### src/rtl/mem_if_write_framer.sv
// mem_if_write_framer: frames commands plus payload into a header+payload AXI4-Stream (clk, reset, cmd_*, s_axis_*, tx_axis_*, idle_out, state_vec_out)
module mem_if_write_framer (
  input  logic        clk,
  input  logic        reset,
  input  logic [3:0]  cmd_buf_idx,
  input  logic [11:0] cmd_beat_addr,
  input  logic [11:0] cmd_beat_len,
  input  logic        cmd_valid,
  output logic        cmd_ready,
  input  logic [63:0] s_axis_tdata,
  input  logic        s_axis_tvalid,
  output logic        s_axis_tready,
  output logic [63:0] tx_axis_tdata,
  output logic        tx_axis_tlast,
  output logic        tx_axis_tvalid,
  input  logic        tx_axis_tready,
  output logic        idle_out,
  output logic [31:0] state_vec_out
);
  localparam int AXI4S_DATA_WIDTH    = 64;
  localparam int MEM_BUF_IDX_WIDTH   = 4;
  localparam int MEM_BEAT_ADDR_WIDTH = 12;
  localparam int MEM_ADDR_POS        = 0;
  localparam int MEM_BUF_IDX_POS     = 16;
  localparam int MEM_LENGTH_POS      = 32;
  typedef enum logic [1:0] {STATE_IDLE = 2'd0, STATE_DATA = 2'd1} state_t;
  state_t state, state_n;
  logic [MEM_BEAT_ADDR_WIDTH-1:0] remaining;
  logic [15:0] pkt_count;
  logic zero_len_err;
  logic slot_free, cmd_fire, dat_fire, len_zero, last_beat;
  logic [AXI4S_DATA_WIDTH-1:0] hdr;
  logic [7:0] state_code;
  assign slot_free = ~tx_axis_tvalid | tx_axis_tready;
  assign cmd_fire  = cmd_valid & cmd_ready;
  assign dat_fire  = s_axis_tvalid & s_axis_tready;
  assign len_zero  = cmd_beat_len == '0;
  assign last_beat = remaining == MEM_BEAT_ADDR_WIDTH'(1);
  always_comb begin
    hdr = '0;
    hdr[MEM_ADDR_POS +: MEM_BEAT_ADDR_WIDTH]  = cmd_beat_addr;
    hdr[MEM_BUF_IDX_POS +: MEM_BUF_IDX_WIDTH] = cmd_buf_idx;
    hdr[MEM_LENGTH_POS +: MEM_BEAT_ADDR_WIDTH] = cmd_beat_len;
  end
  always_comb begin
    cmd_ready     = ~reset & (state == STATE_IDLE) & slot_free;
    s_axis_tready = ~reset & (state == STATE_DATA) & slot_free;
    state_n = state == STATE_IDLE ? ((cmd_fire & ~len_zero) ? STATE_DATA : STATE_IDLE) :
              state == STATE_DATA ? ((dat_fire & last_beat) ? STATE_IDLE : STATE_DATA) :
              STATE_IDLE;
    state_code = state == STATE_IDLE ? 8'h00 : state == STATE_DATA ? 8'h01 : 8'hFF;
  end
  always_ff @(posedge clk) begin
    if (reset) begin
      state          <= STATE_IDLE;
      remaining      <= '0;
      pkt_count      <= '0;
      zero_len_err   <= 1'b0;
      tx_axis_tdata  <= '0;
      tx_axis_tlast  <= 1'b0;
      tx_axis_tvalid <= 1'b0;
      idle_out       <= 1'b1;
      state_vec_out  <= '0;
    end else begin
      state <= state_n;
      if (cmd_fire && !len_zero) begin
        tx_axis_tdata  <= hdr;
        tx_axis_tlast  <= 1'b0;
        tx_axis_tvalid <= 1'b1;
        remaining      <= cmd_beat_len;
      end else if (dat_fire) begin
        tx_axis_tdata  <= s_axis_tdata;
        tx_axis_tlast  <= last_beat;
        tx_axis_tvalid <= 1'b1;
        remaining      <= remaining - 1'b1;
        if (last_beat) pkt_count <= pkt_count + 16'd1;
      end else if (tx_axis_tready) begin
        tx_axis_tvalid <= 1'b0;
      end
      if (cmd_fire && len_zero) zero_len_err <= 1'b1;
      idle_out      <= (state == STATE_IDLE) & ~tx_axis_tvalid;
      state_vec_out <= {pkt_count, 3'b000, zero_len_err, cmd_valid, cmd_ready, s_axis_tvalid, tx_axis_tready, state_code};
    end
  end
endmodule

### config.mk
export PLATFORM = asap7
export DESIGN_NAME = mem_if_write_framer
export DESIGN_NICKNAME = d
export VERILOG_FILES = /design/src/rtl/mem_if_write_framer.sv
export SDC_FILE = /design/constraint.sdc
export NUM_CORES = 1
export LEC_CHECK = 0
export ABC_AREA = 1
export BUFFER_PORTS_ARGS = -buffer_cell BUFx2_ASAP7_75t_R
export CORE_MARGIN = 1
export CORE_UTILIZATION = 58
export CORNER = TC
export DETAILED_ROUTE_END_ITERATION = 7
export PLACE_DENSITY = 0.88
export SLEW_MARGIN = 5
export SYNTH_ARGS = -nofsm -noshare
export SYNTH_HDL_FRONTEND = slang
export SYNTH_SLANG_ARGS = --single-unit
### constraint.sdc
# times in ps, capacitances in fF
create_clock -name clk -period 570 [get_ports clk]
set_input_delay 28.5 -clock clk [delete_from_list [all_inputs] [get_ports clk]]
set_output_delay 28.5 -clock clk [all_outputs]
set_load 5 [all_outputs]
======== Yosys cells after proc, flatten, opt, wreduce, memory -nomap -nowiden ========
Cells that the tools add are included.
operators by class
  add/sub/neg operators ................... 2
  equality and inequality tests ........... 2
  mux-type cells .......................... 12
  bitwise operators ....................... 14
  reduce and logical (&&, ||, !) cells .... 10
operators with widths
  cell                     count
  $mux W44                 2
  $mux W12                 2
  $add A16 B1 Y16 const B  1
  $eq A12 B1 Y1 const B    1
  $logic_not A12 Y1        1
  $sub A12 B1 Y12 const B  1
  $and A1 B1 Y1            9
  $mux W8                  1
  $mux W1                  7
  $not A1 Y1               4
  $reduce_or A2 Y1         2
  $reduce_and A3 Y1        1
  $reduce_bool A3 Y1       1
  $eq A2 B1 Y1 const B     1
  $logic_and A1 B1 Y1      2
  $logic_not A2 Y1         1
  $reduce_bool A2 Y1       1
  $logic_not A1 Y1         1
  $or A1 B1 Y1             1
storage, ports and cells
  register bits after elaboration ......... 130
  output and inout bits ................... 101
  logic and storage cells ................. 52

======== Longest topological paths before layout ========
Gate-level depths: netlist of run 1.
  depth after elaboration ................. 8
  mapped depth ............................ 9
  gate-level depth less buffers ........... 8

======== Worst setup path before layout of run 1 ========
Ideal clock, no wire load.
  path kind ............................... register to register
  start ................................... register pkt_count[0]
  end ..................................... register pkt_count[10]
  setup time .............................. 21.5 ps
  arrival time ............................ 249.8 ps
  slack ................................... 298.7 ps
  stages on the path, launching flop included .. 8
  clock period less this slack ............ 271.3 ps
  cells stage by stage .................... DFFHQNx1 -> NOR2x1 -> NAND2x1 -> NOR2x1 -> AND2x2 -> XOR2x2 -> NAND2x1 -> AOI21x1
on the way
  longest elaborated chain between the ends .. 1
RTL lines
  what                      RTL line  text
  start: declaration        29        logic [15:0] pkt_count;
  start signal: assignment  76        if (last_beat) pkt_count <= pkt_count + 16'd1;
  $add A16 B1 Y16           76
Every way passes these cells.
A chain may end at the register's enable or synchronous reset.

======== Worst setup path after layout of run 1 ========
  start ................................... register state[0]
  end ..................................... register tx_axis_tdata[8]
on the way
  longest elaborated chain between the ends .. 6
RTL lines
  what                                            RTL line  text
  start: declaration                              27        state_t state, state_n;
  start signal: assignment                        65        state <= state_n;
  $logic_not A2 Y1                                46        cmd_ready = ~reset & (state == STATE_IDLE) & slot_free;
  $and A1 B1 Y1 (2 in a row)                      46
  $and A1 B1 Y1                                   35        assign cmd_fire = cmd_valid & cmd_ready;
  $logic_and A1 B1 Y1                             66        if (cmd_fire && !len_zero) begin
  $mux W44 or $reduce_bool A2 Y1 (tied branches)  -
  end signal: assignment                          67        tx_axis_tdata <= hdr;
  end signal: assignment                          72        tx_axis_tdata <= s_axis_tdata;
  end: declaration                                13        output logic [63:0] tx_axis_tdata,
Several ways; a longest one is shown, not always the timed one.

==> impl_results.md, run 1 <==
* Synth top area share at between 40% and 50%
* Slowest stage cell, crit path: DFFHQNx1
* Cts hold-fix bufs at 196
* Fin Setup TNS at 0 ps
* Lkg Pwr at roughly 120 nW
* Synth area leader: DFFHQNx1
* Clock power share at a little under half
* Gate power share at between 15 and 20%
* DR DRC count at 0
* Pwr dens at between 5000 and 6000 nW/um^2
* Hold Path Depth at 5
* Vias in the first global route at 7,263
* Max-cap viol count at 0
* Ys Warns at 1
* Peak fanout along the critical path at 37
* CTS H-Tree Depth at 4
* Vias at 7,411
* Power Internal at 0.549 mW
* Area of the multi-input gates at 42.2 um^2
* Mapped Area at just under 90 um^2
* DR WL/cell at 1.84 um
* Fin. Hold Viols at 0
* Post-CTS Setup Inserts at 0
* Storage cell area at 35.0 um^2
* Net switching power at roughly 0.18 mW
* Crit path launch type: flop
* Worst vdd ir at 2.60 mV
* WS Path Type: reg2reg
* Slew headroom at about an eighth
* Crit path depth at 9
* Dpl cells at between 900 and 1,000
* Share of synthesized registers carrying an async set or reset at 0%
* PostCTS Resize Cnt at 0
* Final nets at roughly 1,200
* Die width at around 14 um
* Post-Syn Area per Cell at between 0.1 and 0.15 um^2
* Syn Inst Count at 699
* Pre-antenna DRT Iters at 4
* Antenna viol nets, final at 0
* Vias/cell at 6.23
* Largest family of logic cells by synthesized area: simple AND/OR/NAND/NOR gates
* Worst Hold Class: in2reg
* Clock Skews at roughly 4.8 ps
* Seq pwr share at 36.5%
* Synthesized flop and latch total at 120
* Slew Limit Fails at 0
* CP top delay family: simple AND/OR/NAND/NOR gates
* Antenna Diode Count at 0
* Crit path required time at between 600 and 700 ps
* CTS tree: done
* Fmax at approximately 2400 MHz
* Total grt overflow at 0
* First-pass GRT wire length at 3360 um
* Unrepaired setup endpoints after global routing: no
* Post-layout minimum cycle time at 417 ps
* Worst path arrival time at 494 ps
* Num CTS Buffers at 17
* Starting Density at 59.0%
* Final setup violation count at 0
* Dpl ws at 182 ps
* Setup slack after layout at 153 ps
* Path depth of the worst reg2reg path at 9
* Filler Cell Count at 542
* Fin cells at 1,189
* Dominant cells by area after synthesis: DFFHQNx1, AOI21x1, NOR2x1
* Overall power at 0.728 mW
* Core area at 148 um^2
* Pin count of the biggest net entering global routing at 111
* Gpl congestion at 0.551
* Crit. End Element: flop
* CP Cell Sequence: INVx1, NOR2x1, AND3x4, OAI21x1, NAND2x2, INVx4, NAND2x1, AOI21x1, BUFx2
* Port Buffers at ~190
* Top_reg_cell synth: DFFHQNx1
* Sequential fraction of the synthesis area at between 30% and 40%
* I/O pins at 198
* Crit path largest cell delay at 66 ps
* Sw Ratio at 24.5%
* Outcome: finished, final reports clean
* Layout cell share with drive strength beyond 1 at 48.7%
* CTS Root Cell: BUFx4
* Worst Max-Slew Pin Slew at 278 ps
* Adder-Cell Fraction of Synth Area at 0%
* Detailed-route wire length at ~2200 um
* 1st-iter DRT viols at 103
* Buffer depth of the longest clock path at 2
* DPL Wire Length at 1190 um
* Clk slew on worst S/H paths at 15 ps
* Row count at 45
* Complex-gate fraction of the synthesized area at around a fifth
* Die area at 204 um^2
* Crit share post-route at 73.2%
* XOR/XNOR Fraction of Synth Area at 2.02%
* Crit path buffers/inverters at 3
* Chip height at 14.3 um
* Total track usage at 12.8%
* Simple-Gate Fraction of Synth Area at approximately 25%
* Skew-Pair Late Insertion Delay at 83 ps
* Yosys cell types at 31
* Clk sinks at 120
* Area growth syn-to-layout at 39.9%
==> flip-flops by register name, summed over array words and instances (netlist names) <==
signal / count
state_vec_out: 23
zero_len_err: 1
pkt_count: 16
remaining: 12
tx_axis_tdata: 64
state: 1
tx_axis_tvalid: 1
tx_axis_tlast: 1
idle_out: 1
==> power groups by stage <==
stage | Clock (mW) | Combinational (mW) | Sequential [mW]
3_3_place_gp | 0 | 0.0891 | 0.273
5_1_grt | 0.353 | 0.122 | 0.266
3_5_place_dp | 0 | 0.0895 | 0.273
6_report | 0.344 | 0.118 | 0.266
2_1_floorplan | 0 | 0.0706 | 0.272
4_1_cts | 0.345 | 0.112 | 0.266
==> path summary, 6_finish.rpt <==
check	to	slack (ps)	start
worst max-delay path	tx_axis_tdata[8]$_SDFFE_PP0P_	153	state[0]$_SDFF_PP0_
worst min-delay path	tx_axis_tdata[7]$_SDFFE_PP0P_	3	s_axis_tdata[7]
worst min register to register	state_vec_out[12]$_SDFF_PP0_	50	zero_len_err$_SDFFE_PP0P_
worst max register to register	tx_axis_tdata[8]$_SDFFE_PP0P_	153	state[0]$_SDFF_PP0_
==> through the flow <==
step,utilization [%],instance area [um^2],hold slack [ps]
floorplan,-,87.6,34.8
global placement,67.6,100,52.5
detailed placement,67.6,100,52.8
CTS,81.7,121,-1.85
global route,82.5,122,0.323
finish,82.5,122,3.08
==> cell usage after synthesis (10+ instances only) <==
| cell | instances |
|---|---|
| INVx1 | 124 |
| DFFHQNx1 | 120 |
| NOR2x1 | 87 |
| AOI21x1 | 79 |
| AND2x2 | 53 |
| NAND2x1 | 51 |
| AO21x1 | 41 |
| BUFx2 | 27 |
| AOI22x1 | 22 |
| OAI21x1 | 14 |
| NAND2x2 | 12 |
| XOR2x2 | 10 |
==> tightest hold or removal path: cells and delay by family <==
family          cells  cell delay (ps)
buf+inv             3               52
compound gates      2               18
==> cell usage in the layout, fill, tap and decap left out, drive strengths merged, types with 5 or more instances in the layout <==
cell type	instances
AOI21	79
NAND2	63
AND3	8
AND2	53
AO21	41
AOI22	22
OAI21	14
OA21	5
BUF	435
OR2	5
XOR2	10
DFFHQN	120
INV	134
NOR2	89
==> logic make-up (layout without fill, tap and decap cells) <==
logic type	Yosys count	after routing
other	1	4
xor gates and xnor gates	11	11
and+or+nand+nor	233	233
AOI/OAI and AO/OA	162	162
DFF	120	120
buffers and inverters	172	569
==> final cells by class <==
class	instances	area share, %
Clock buffer	27	5.12
Clock inverter	5	0.298
Inverter	129	4.79
Multi-Input combinational cell	406	34.5
Sequential cell	120	28.6
Tap cell	90	2.14
Tie cell	4	0.143
Timing Repair Buffer	408	24.4
==> routing by layer <==
metal	wire, um	GRT usage, %
M2	665	23.1
M3	1170	27.8
M4	164	4.19
M5	183	6.78
M6	0	0
M7	0	0
Power figures use the tool's default switching activity.
==> inputs of run 2 (changes only) <==
--- a/config.mk
+++ b/config.mk
@@ -8,10 +8,10 @@
 export ABC_AREA = 1
 export BUFFER_PORTS_ARGS = -buffer_cell BUFx2_ASAP7_75t_R
 export CORE_MARGIN = 1
-export CORE_UTILIZATION = 58
+export CORE_UTILIZATION = 48
 export CORNER = TC
 export DETAILED_ROUTE_END_ITERATION = 7
-export PLACE_DENSITY = 0.88
+export PLACE_DENSITY = 0.78
 export SLEW_MARGIN = 5
 export SYNTH_ARGS = -nofsm -noshare
 export SYNTH_HDL_FRONTEND = slang
==> constraint.sdc (replaced) <==
# times in ps, capacitances in fF
create_clock -name clk -period 335 [get_ports clk]
set_input_delay 16.75 -clock clk [delete_from_list [all_inputs] [get_ports clk]]
set_output_delay 16.75 -clock clk [all_outputs]
set_load 5 [all_outputs]
==> run 2 against run 1 <==
Flip-flop and latch count is the same. Combinational power rose by 76%. Non-clock buffer count rose by 33. Clock power grew 50%. Via count decreased by 2.1%. Critical path depth rose by 1. Clock skew increased by 0.58 ps. Sequential power is 70% higher. Total power rose by 62%. Hold slack improved by 0.46 ps. Fmax is 29% higher. Critical endpoint is now tx_axis_tdata[7]$_SDFFE_PP0P_. Highest routed layer unchanged.
==> impl_results.md, run 2 (same netlist as run 1, synthesis figures left out) <==
* WS Path Type: reg2reg
* Gpl congestion at between 0.5 and 0.6
* Clock Skews at 5.41 ps
* Port Buffers at between 150 and 200
* Power Internal at between 0.8 and 0.9 mW
* Antenna Diode Count at 0
* DP Area at 101 um^2
* Net switching power at 0.293 mW
* Die width at 15.5 um
* DR DRC count at 0
* Clock power share at 43.9%
* Num CTS Buffers at 17
* Gate power share at 17.6%
* Crit path top cell by count: BUFx2
* Largest register FFs at 64
* Most frequent cells in the layout: BUFx2, INVx1, DFFHQNx1
* Fmax at 3090 MHz
* Hold Path Depth at 6
* Vias/cell at 5.91
* Fin. Hold Viols at 0
* Biggest register: tx_axis_tdata
* CTS tree: done
* Most common cell after layout, fill and taps aside: BUFx2
* DPL Wire Length at ~1200 um
* DR WL/cell at 1.69 um
* Crit path largest cell delay at 64 ps
* Worst vdd ir at 3.41 mV
* Slew headroom at 51.4%
* Post-layout minimum cycle time at 324 ps
* First-pass GRT wire length at 3120 um
* Area growth syn-to-layout at 42.5%
* Lkg Pwr at 123 nW
* I/O pins at roughly 200
* Chip height at 15.5 um
* Buffer depth of the longest clock path at 2
* Pin count of the biggest net entering global routing at 111
* Antenna viol nets, final at 0
* Reg2reg start: state[0]$_SDFF_PP0_
* Crit. End Element: flop
* Outcome: finished, final reports clean
* Area of the multi-input gates at 42.2 um^2
* Max-cap viol count at 0
* Pwr dens at 9450 nW/um^2
* Skew-Pair Late Insertion Delay at 83 ps
* Fin Setup TNS at 0 ps
* Worst path arrival time at 393 ps
* Vias at 7,258
* Core area at approximately 180 um^2
* Path depth of the worst reg2reg path at 10
* Unrepaired setup endpoints after global routing: no
* Final Core Density at 70.1%
* CTS Root Cell: BUFx4
* Clk sinks at 120
* Final nets at roughly 1,200
* Slowest stage cell, crit path: DFFHQNx1
* Starting Density at 49.2%
* 1st-iter DRT viols at 139
* Crit path required time at 405 ps
* Worst Hold Class: in2reg
* Final setup violation count at 0
* Crit path launch type: flop
* Peak fanout along the critical path at 25
* Row count at 49
* Layout cell share with drive strength beyond 1 at 50.1%
* Filler Cell Count at 825
* Critical hold path startpoint: cmd_beat_len[5]
* Die area at 240 um^2
* Sw Ratio at 24.9%
* Total grt overflow at 0
* Slew Limit Fails at 0
* Vias in the first global route at between 6,000 and 7,000
* Seq pwr share at 38.4%
* Worst Max-Slew Pin Slew at approximately 160 ps
* CTS H-Tree Depth at 4
* Clk slew on worst S/H paths at 13 ps
* Worst reg2reg endpoint: tx_axis_tdata[7]$_SDFFE_PP0P_
* Top flop regs: tx_axis_tdata x64, state_vec_out x23, pkt_count x16
* WHS Endpoint: remaining[5]$_SDFFE_PP0P_
* Detailed-route wire length at 2080 um
* Total track usage at 10.0%
* Pre-antenna DRT Iters at 4
* Final instance area at ~120 um^2
* CP Cell Sequence: INVx1, NOR2x1, AND3x4, OAI21x1, BUFx6f, INVx8, AOI22x1, BUFx2, AOI21x1, BUFx2
* Reg2Reg Setup Slack at 11 ps
* Crit share post-route at 96.6%
* Storage cell area at 35.0 um^2
-- run 2: cell types whose count changed in the layout (fill, tap and decap cells not counted), sizes merged --
cell	change
INV	-3
BUF	+35
-- run 2: timing repair --
item,4_1_cts,5_1_grt
hold buffers,198,42
gates resized for setup,0,6
hold endpoints to repair,84,30
endpoints found under the setup margin,0,31
setup buffers,0,1
-- run 2: power groups by stage --
stage	logic (mW)	clock network (mW)	registers (mW)
6_report	0.208	0.517	0.452
3_5_place_dp	0.154	0	0.464
2_1_floorplan	0.120	0	0.463
3_3_place_gp	0.153	0	0.464
4_1_cts	0.194	0.520	0.452
5_1_grt	0.215	0.534	0.452
-- run 2: final cells by class --
| cell class | count | share of cell area, % |
|---|---|---|
| clock buffers | 29 | 4.50 |
| clock inverters | 2 | 0.117 |
| inverters | 129 | 4.73 |
| multi-input cells | 406 | 33.8 |
| flip-flops and latches | 120 | 28.1 |
| well taps | 98 | 2.29 |
| tie cells | 4 | 0.140 |
| repair buffers | 441 | 26.3 |
-- run 2: layer usage --
layer	up-vias	track usage (%)	routed length [um]
M7	-	0	0
M4	174	3.34	169
M2	3654	19.1	675
M1	2982	-	-
M3	448	21.2	1070
M5	0	5.18	172
M6	0	0	0
-- run 2: critical path, delay by kind of cell, from the launching register on --
family                 cells  cell delay (ps)
AO/OA/AOI/OAI              3               53
buffers and inverters      5              127
flip-flops                 1               64
AND/OR/NAND/NOR            2               54
-- run 2: worst max-delay path by stage --
stage,startpoint,endpoint,slack (ps),depth (start not counted)
after floorplan,pkt_count[0]$_SDFFE_PP0P_,pkt_count[10]$_SDFFE_PP0P_,64,7
after global placement,state[0]$_SDFF_PP0_,tx_axis_tdata[16]$_SDFFE_PP0P_,36,9
after detailed placement,state[0]$_SDFF_PP0_,tx_axis_tdata[16]$_SDFFE_PP0P_,32,9
after CTS,state[0]$_SDFF_PP0_,tx_axis_tdata[19]$_SDFFE_PP0P_,6,10
after global routing,state[0]$_SDFF_PP0_,tx_axis_tdata[7]$_SDFFE_PP0P_,0.6,10
final,state[0]$_SDFF_PP0_,tx_axis_tdata[7]$_SDFFE_PP0P_,11,10
-- run 2: per-stage QoR --
stage | power (mW) | hold slack, ps | worst slack [ps] | std cells
2_1_floorplan | 0.583 | 23.1 | 63.7 | 702
5_1_grt | 1.20 | 0.654 | 0.621 | 1229
4_1_cts | 1.17 | -29.0 | 5.56 | 1186
3_3_place_gp | 0.618 | 41.8 | 36.3 | 957
3_5_place_dp | 0.618 | 41.9 | 32.4 | 957
6_report | 1.18 | 3.54 | 11.3 | 1229
==> inputs of run 3 (changes only) <==
--- a/config.mk
+++ b/config.mk
@@ -12,6 +12,7 @@
 export CORNER = TC
 export DETAILED_ROUTE_END_ITERATION = 7
 export PLACE_DENSITY = 0.78
+export SETUP_SLACK_MARGIN = 40.0
 export SLEW_MARGIN = 5
 export SYNTH_ARGS = -nofsm -noshare
 export SYNTH_HDL_FRONTEND = slang
==> run 3 against run 2 <==
Non-clock buffer count grew 26. Sequential power hardly changed. Cell area grew 2.2%. Cell count rose by 2.1%. Clock skew about the same. Worst setup slack better by 20 ps. Largest cell class unchanged. First-iteration DRC count is 7.9% lower. Combinational power grew 5%. Register-to-register slack gained 20 ps. Core utilization rose by 1.6 points. Global-route usage up 0.25 points. Critical path depth decreased by 2.
==> impl_results.md, run 3 (same netlist as run 1, synthesis figures left out) <==
* Biggest register: tx_axis_tdata
* Critical hold path startpoint: cmd_valid
* Clock Skews at 5.44 ps
* Worst setup endpoint: remaining[1]$_SDFFE_PP0P_
* Final nets at 1,242
* Routed length on M2 at 706 um
* Reg2Reg Setup Slack at approximately 31 ps
* Total track usage at 10.3%
* Worst path arrival time at between 300 and 400 ps
* Pin count of the biggest net entering global routing at 111
* Worst vdd ir at between 3 and 4 mV
* Clock power share at a little over two fifths
* DP Area at 101 um^2
* Buffer depth of the longest clock path at 2
* Antenna Diode Count at 0
* Most common cell after layout, fill and taps aside: BUFx2
* Fin Setup TNS at 0 ps
* Detailed-route wire length at ~2200 um
* 1st-iter DRT viols at 128
* Crit path launch type: flop
* Chip height at 15.5 um
* WS Path Type: reg2reg
* Setup slack after layout at 31.1 ps
* Worst Setup SP: state[0]$_SDFF_PP0_
* Peak fanout along the critical path at 25
* Vias/cell at 6.04
* Top sig layer: M5
* DR WL M4 at 174 um
* Worst reg2reg endpoint: remaining[1]$_SDFFE_PP0P_
* Vias at 7,579
* Final instance area at 127 um^2
* Total grt overflow at 0
* Antenna viol nets, final at 0
* Port Buffers at 194
* Slew headroom at roughly 51%
* DPL Wire Length at 1240 um
* Unrepaired setup endpoints after global routing: yes
* Fmax at 3290 MHz
* Net switching power at 0.295 mW
* Vias in the first global route at about 7,000
* DR DRC count at 0
* Die width at ~16 um
* Seq pwr share at 38.1%
* Gpl congestion at ~0.55
* Path depth of the worst reg2reg path at 8
* Crit path required time at 397 ps
* Final setup violation count at 0
* Worst Hold Class: in2reg
* Clk slew on worst S/H paths at between 10 and 15 ps
* Worst Max-Slew Pin Slew at between 150 and 200 ps
* Most frequent cells in the layout: BUFx2, INVx1, DFFHQNx1
* Starting Density at 49.2%
* Skew-Pair Late Insertion Delay at 83 ps
* First-pass GRT wire length at 3210 um
* Crit share post-route at 90.7%
* DR WL/cell at 1.76 um
* CTS H-Tree Depth at 4
* Clk sinks at 120
* Sw Ratio at between 20 and 25%
* Outcome: finished, final reports clean
* Crit. End Element: flop
* Layout cell share with drive strength beyond 1 at 51.3%
* Core area at 178 um^2
* Pwr dens at 9310 nW/um^2
* Max-cap viol count at 0
* Power Internal at roughly 0.89 mW
* Top flop regs: tx_axis_tdata x64, state_vec_out x23, pkt_count x16
* Num CTS Buffers at 17
* Die area at around 240 um^2
* Slew Limit Fails at 0
* CTS tree: done
* Pre-antenna DRT Iters at 3
* Row count at 49
* Fin. Hold Viols at 0
* Routed wl M3 at 1150 um
* Largest register FFs at 64
* Dpl ws at 32.4 ps
* I/O pins at 198
* Gate power share at between 10% and 20%
* Reg2reg start: state[0]$_SDFF_PP0_
* Post-layout minimum cycle time at about 300 ps
* Area growth syn-to-layout at 45.7%
* Lkg Pwr at 126 nW
* CTS Root Cell: BUFx4
## run 3: changes by cell type in the layout (fill, tap and decap cells not counted), sizes merged
cell,delta
BUF,+26
## run 3: area by class of cell
class / instances / area [um^2]
fillers: 801 / 50.5
multi-input cells: 406 / 42.2
repair buffers: 467 / 35.5
flip-flops and latches: 120 / 35.0
inverters: 129 / 5.92
clock buffers: 29 / 5.61
well taps: 98 / 2.86
tie cells: 4 / 0.175
clock inverters: 2 / 0.146
## run 3: power groups by stage
stage,Combinational [mW],Clock (mW),Sequential (mW)
after global routing,0.226,0.533,0.452
after global placement,0.153,0,0.464
after floorplan,0.120,0,0.463
after detailed placement,0.154,0,0.464
final,0.219,0.515,0.453
after CTS,0.196,0.520,0.452
## run 3: layer usage
layer  vias up  global-route usage [%]
M1        3034                       -
M2        3885                    19.4
M3         481                    21.8
M4         179                    3.34
M5           0                    5.62
M6           0                       0
M7           -                       0
## run 3: timing repair
action | 4_1_cts | 5_1_grt
endpoints found under the setup margin | 28 | 65
resized for setup | 6 | 9
hold buffers | 200 | 45
setup buffers | 2 | 18
pin swaps | 0 | 4
cloned | 0 | 2
hold endpoints to repair | 84 | 24
## run 3: worst max-delay path, stage by stage, from the launching register on
cell and delay, ps:
DFFHQNx1 66, INVx1 22, NOR2x1 19, AND3x4 34, OAI21x1 20, BUFx3 40, INVx8 22, OR3x1 38
AOI21x1 14
## run 3: how the worst min path moves through the flow
stage,end,slack (ps),depth (start not counted)
2_1_floorplan,tx_axis_tdata[0]$_SDFFE_PP0P_,23,2
3_3_place_gp,tx_axis_tdata[0]$_SDFFE_PP0P_,42,3
3_5_place_dp,tx_axis_tdata[5]$_SDFFE_PP0P_,42,3
4_1_cts,tx_axis_tdata[6]$_SDFFE_PP0P_,-44,3
5_1_grt,tx_axis_tdata[55]$_SDFFE_PP0P_,0.9,5
6_report,zero_len_err$_SDFFE_PP0P_,5,4
## run 3: metrics by stage
step                hold WS (ps)  util [%]  instances  total power, mW
floorplan                   23.1         -        702            0.583
global placement            41.8      56.8        957            0.618
detailed placement          41.9      56.8        957            0.618
CTS                        -44.1      68.5       1190             1.17
global route               0.866      71.6       1255             1.21
finish                      5.26      71.6       1255             1.19
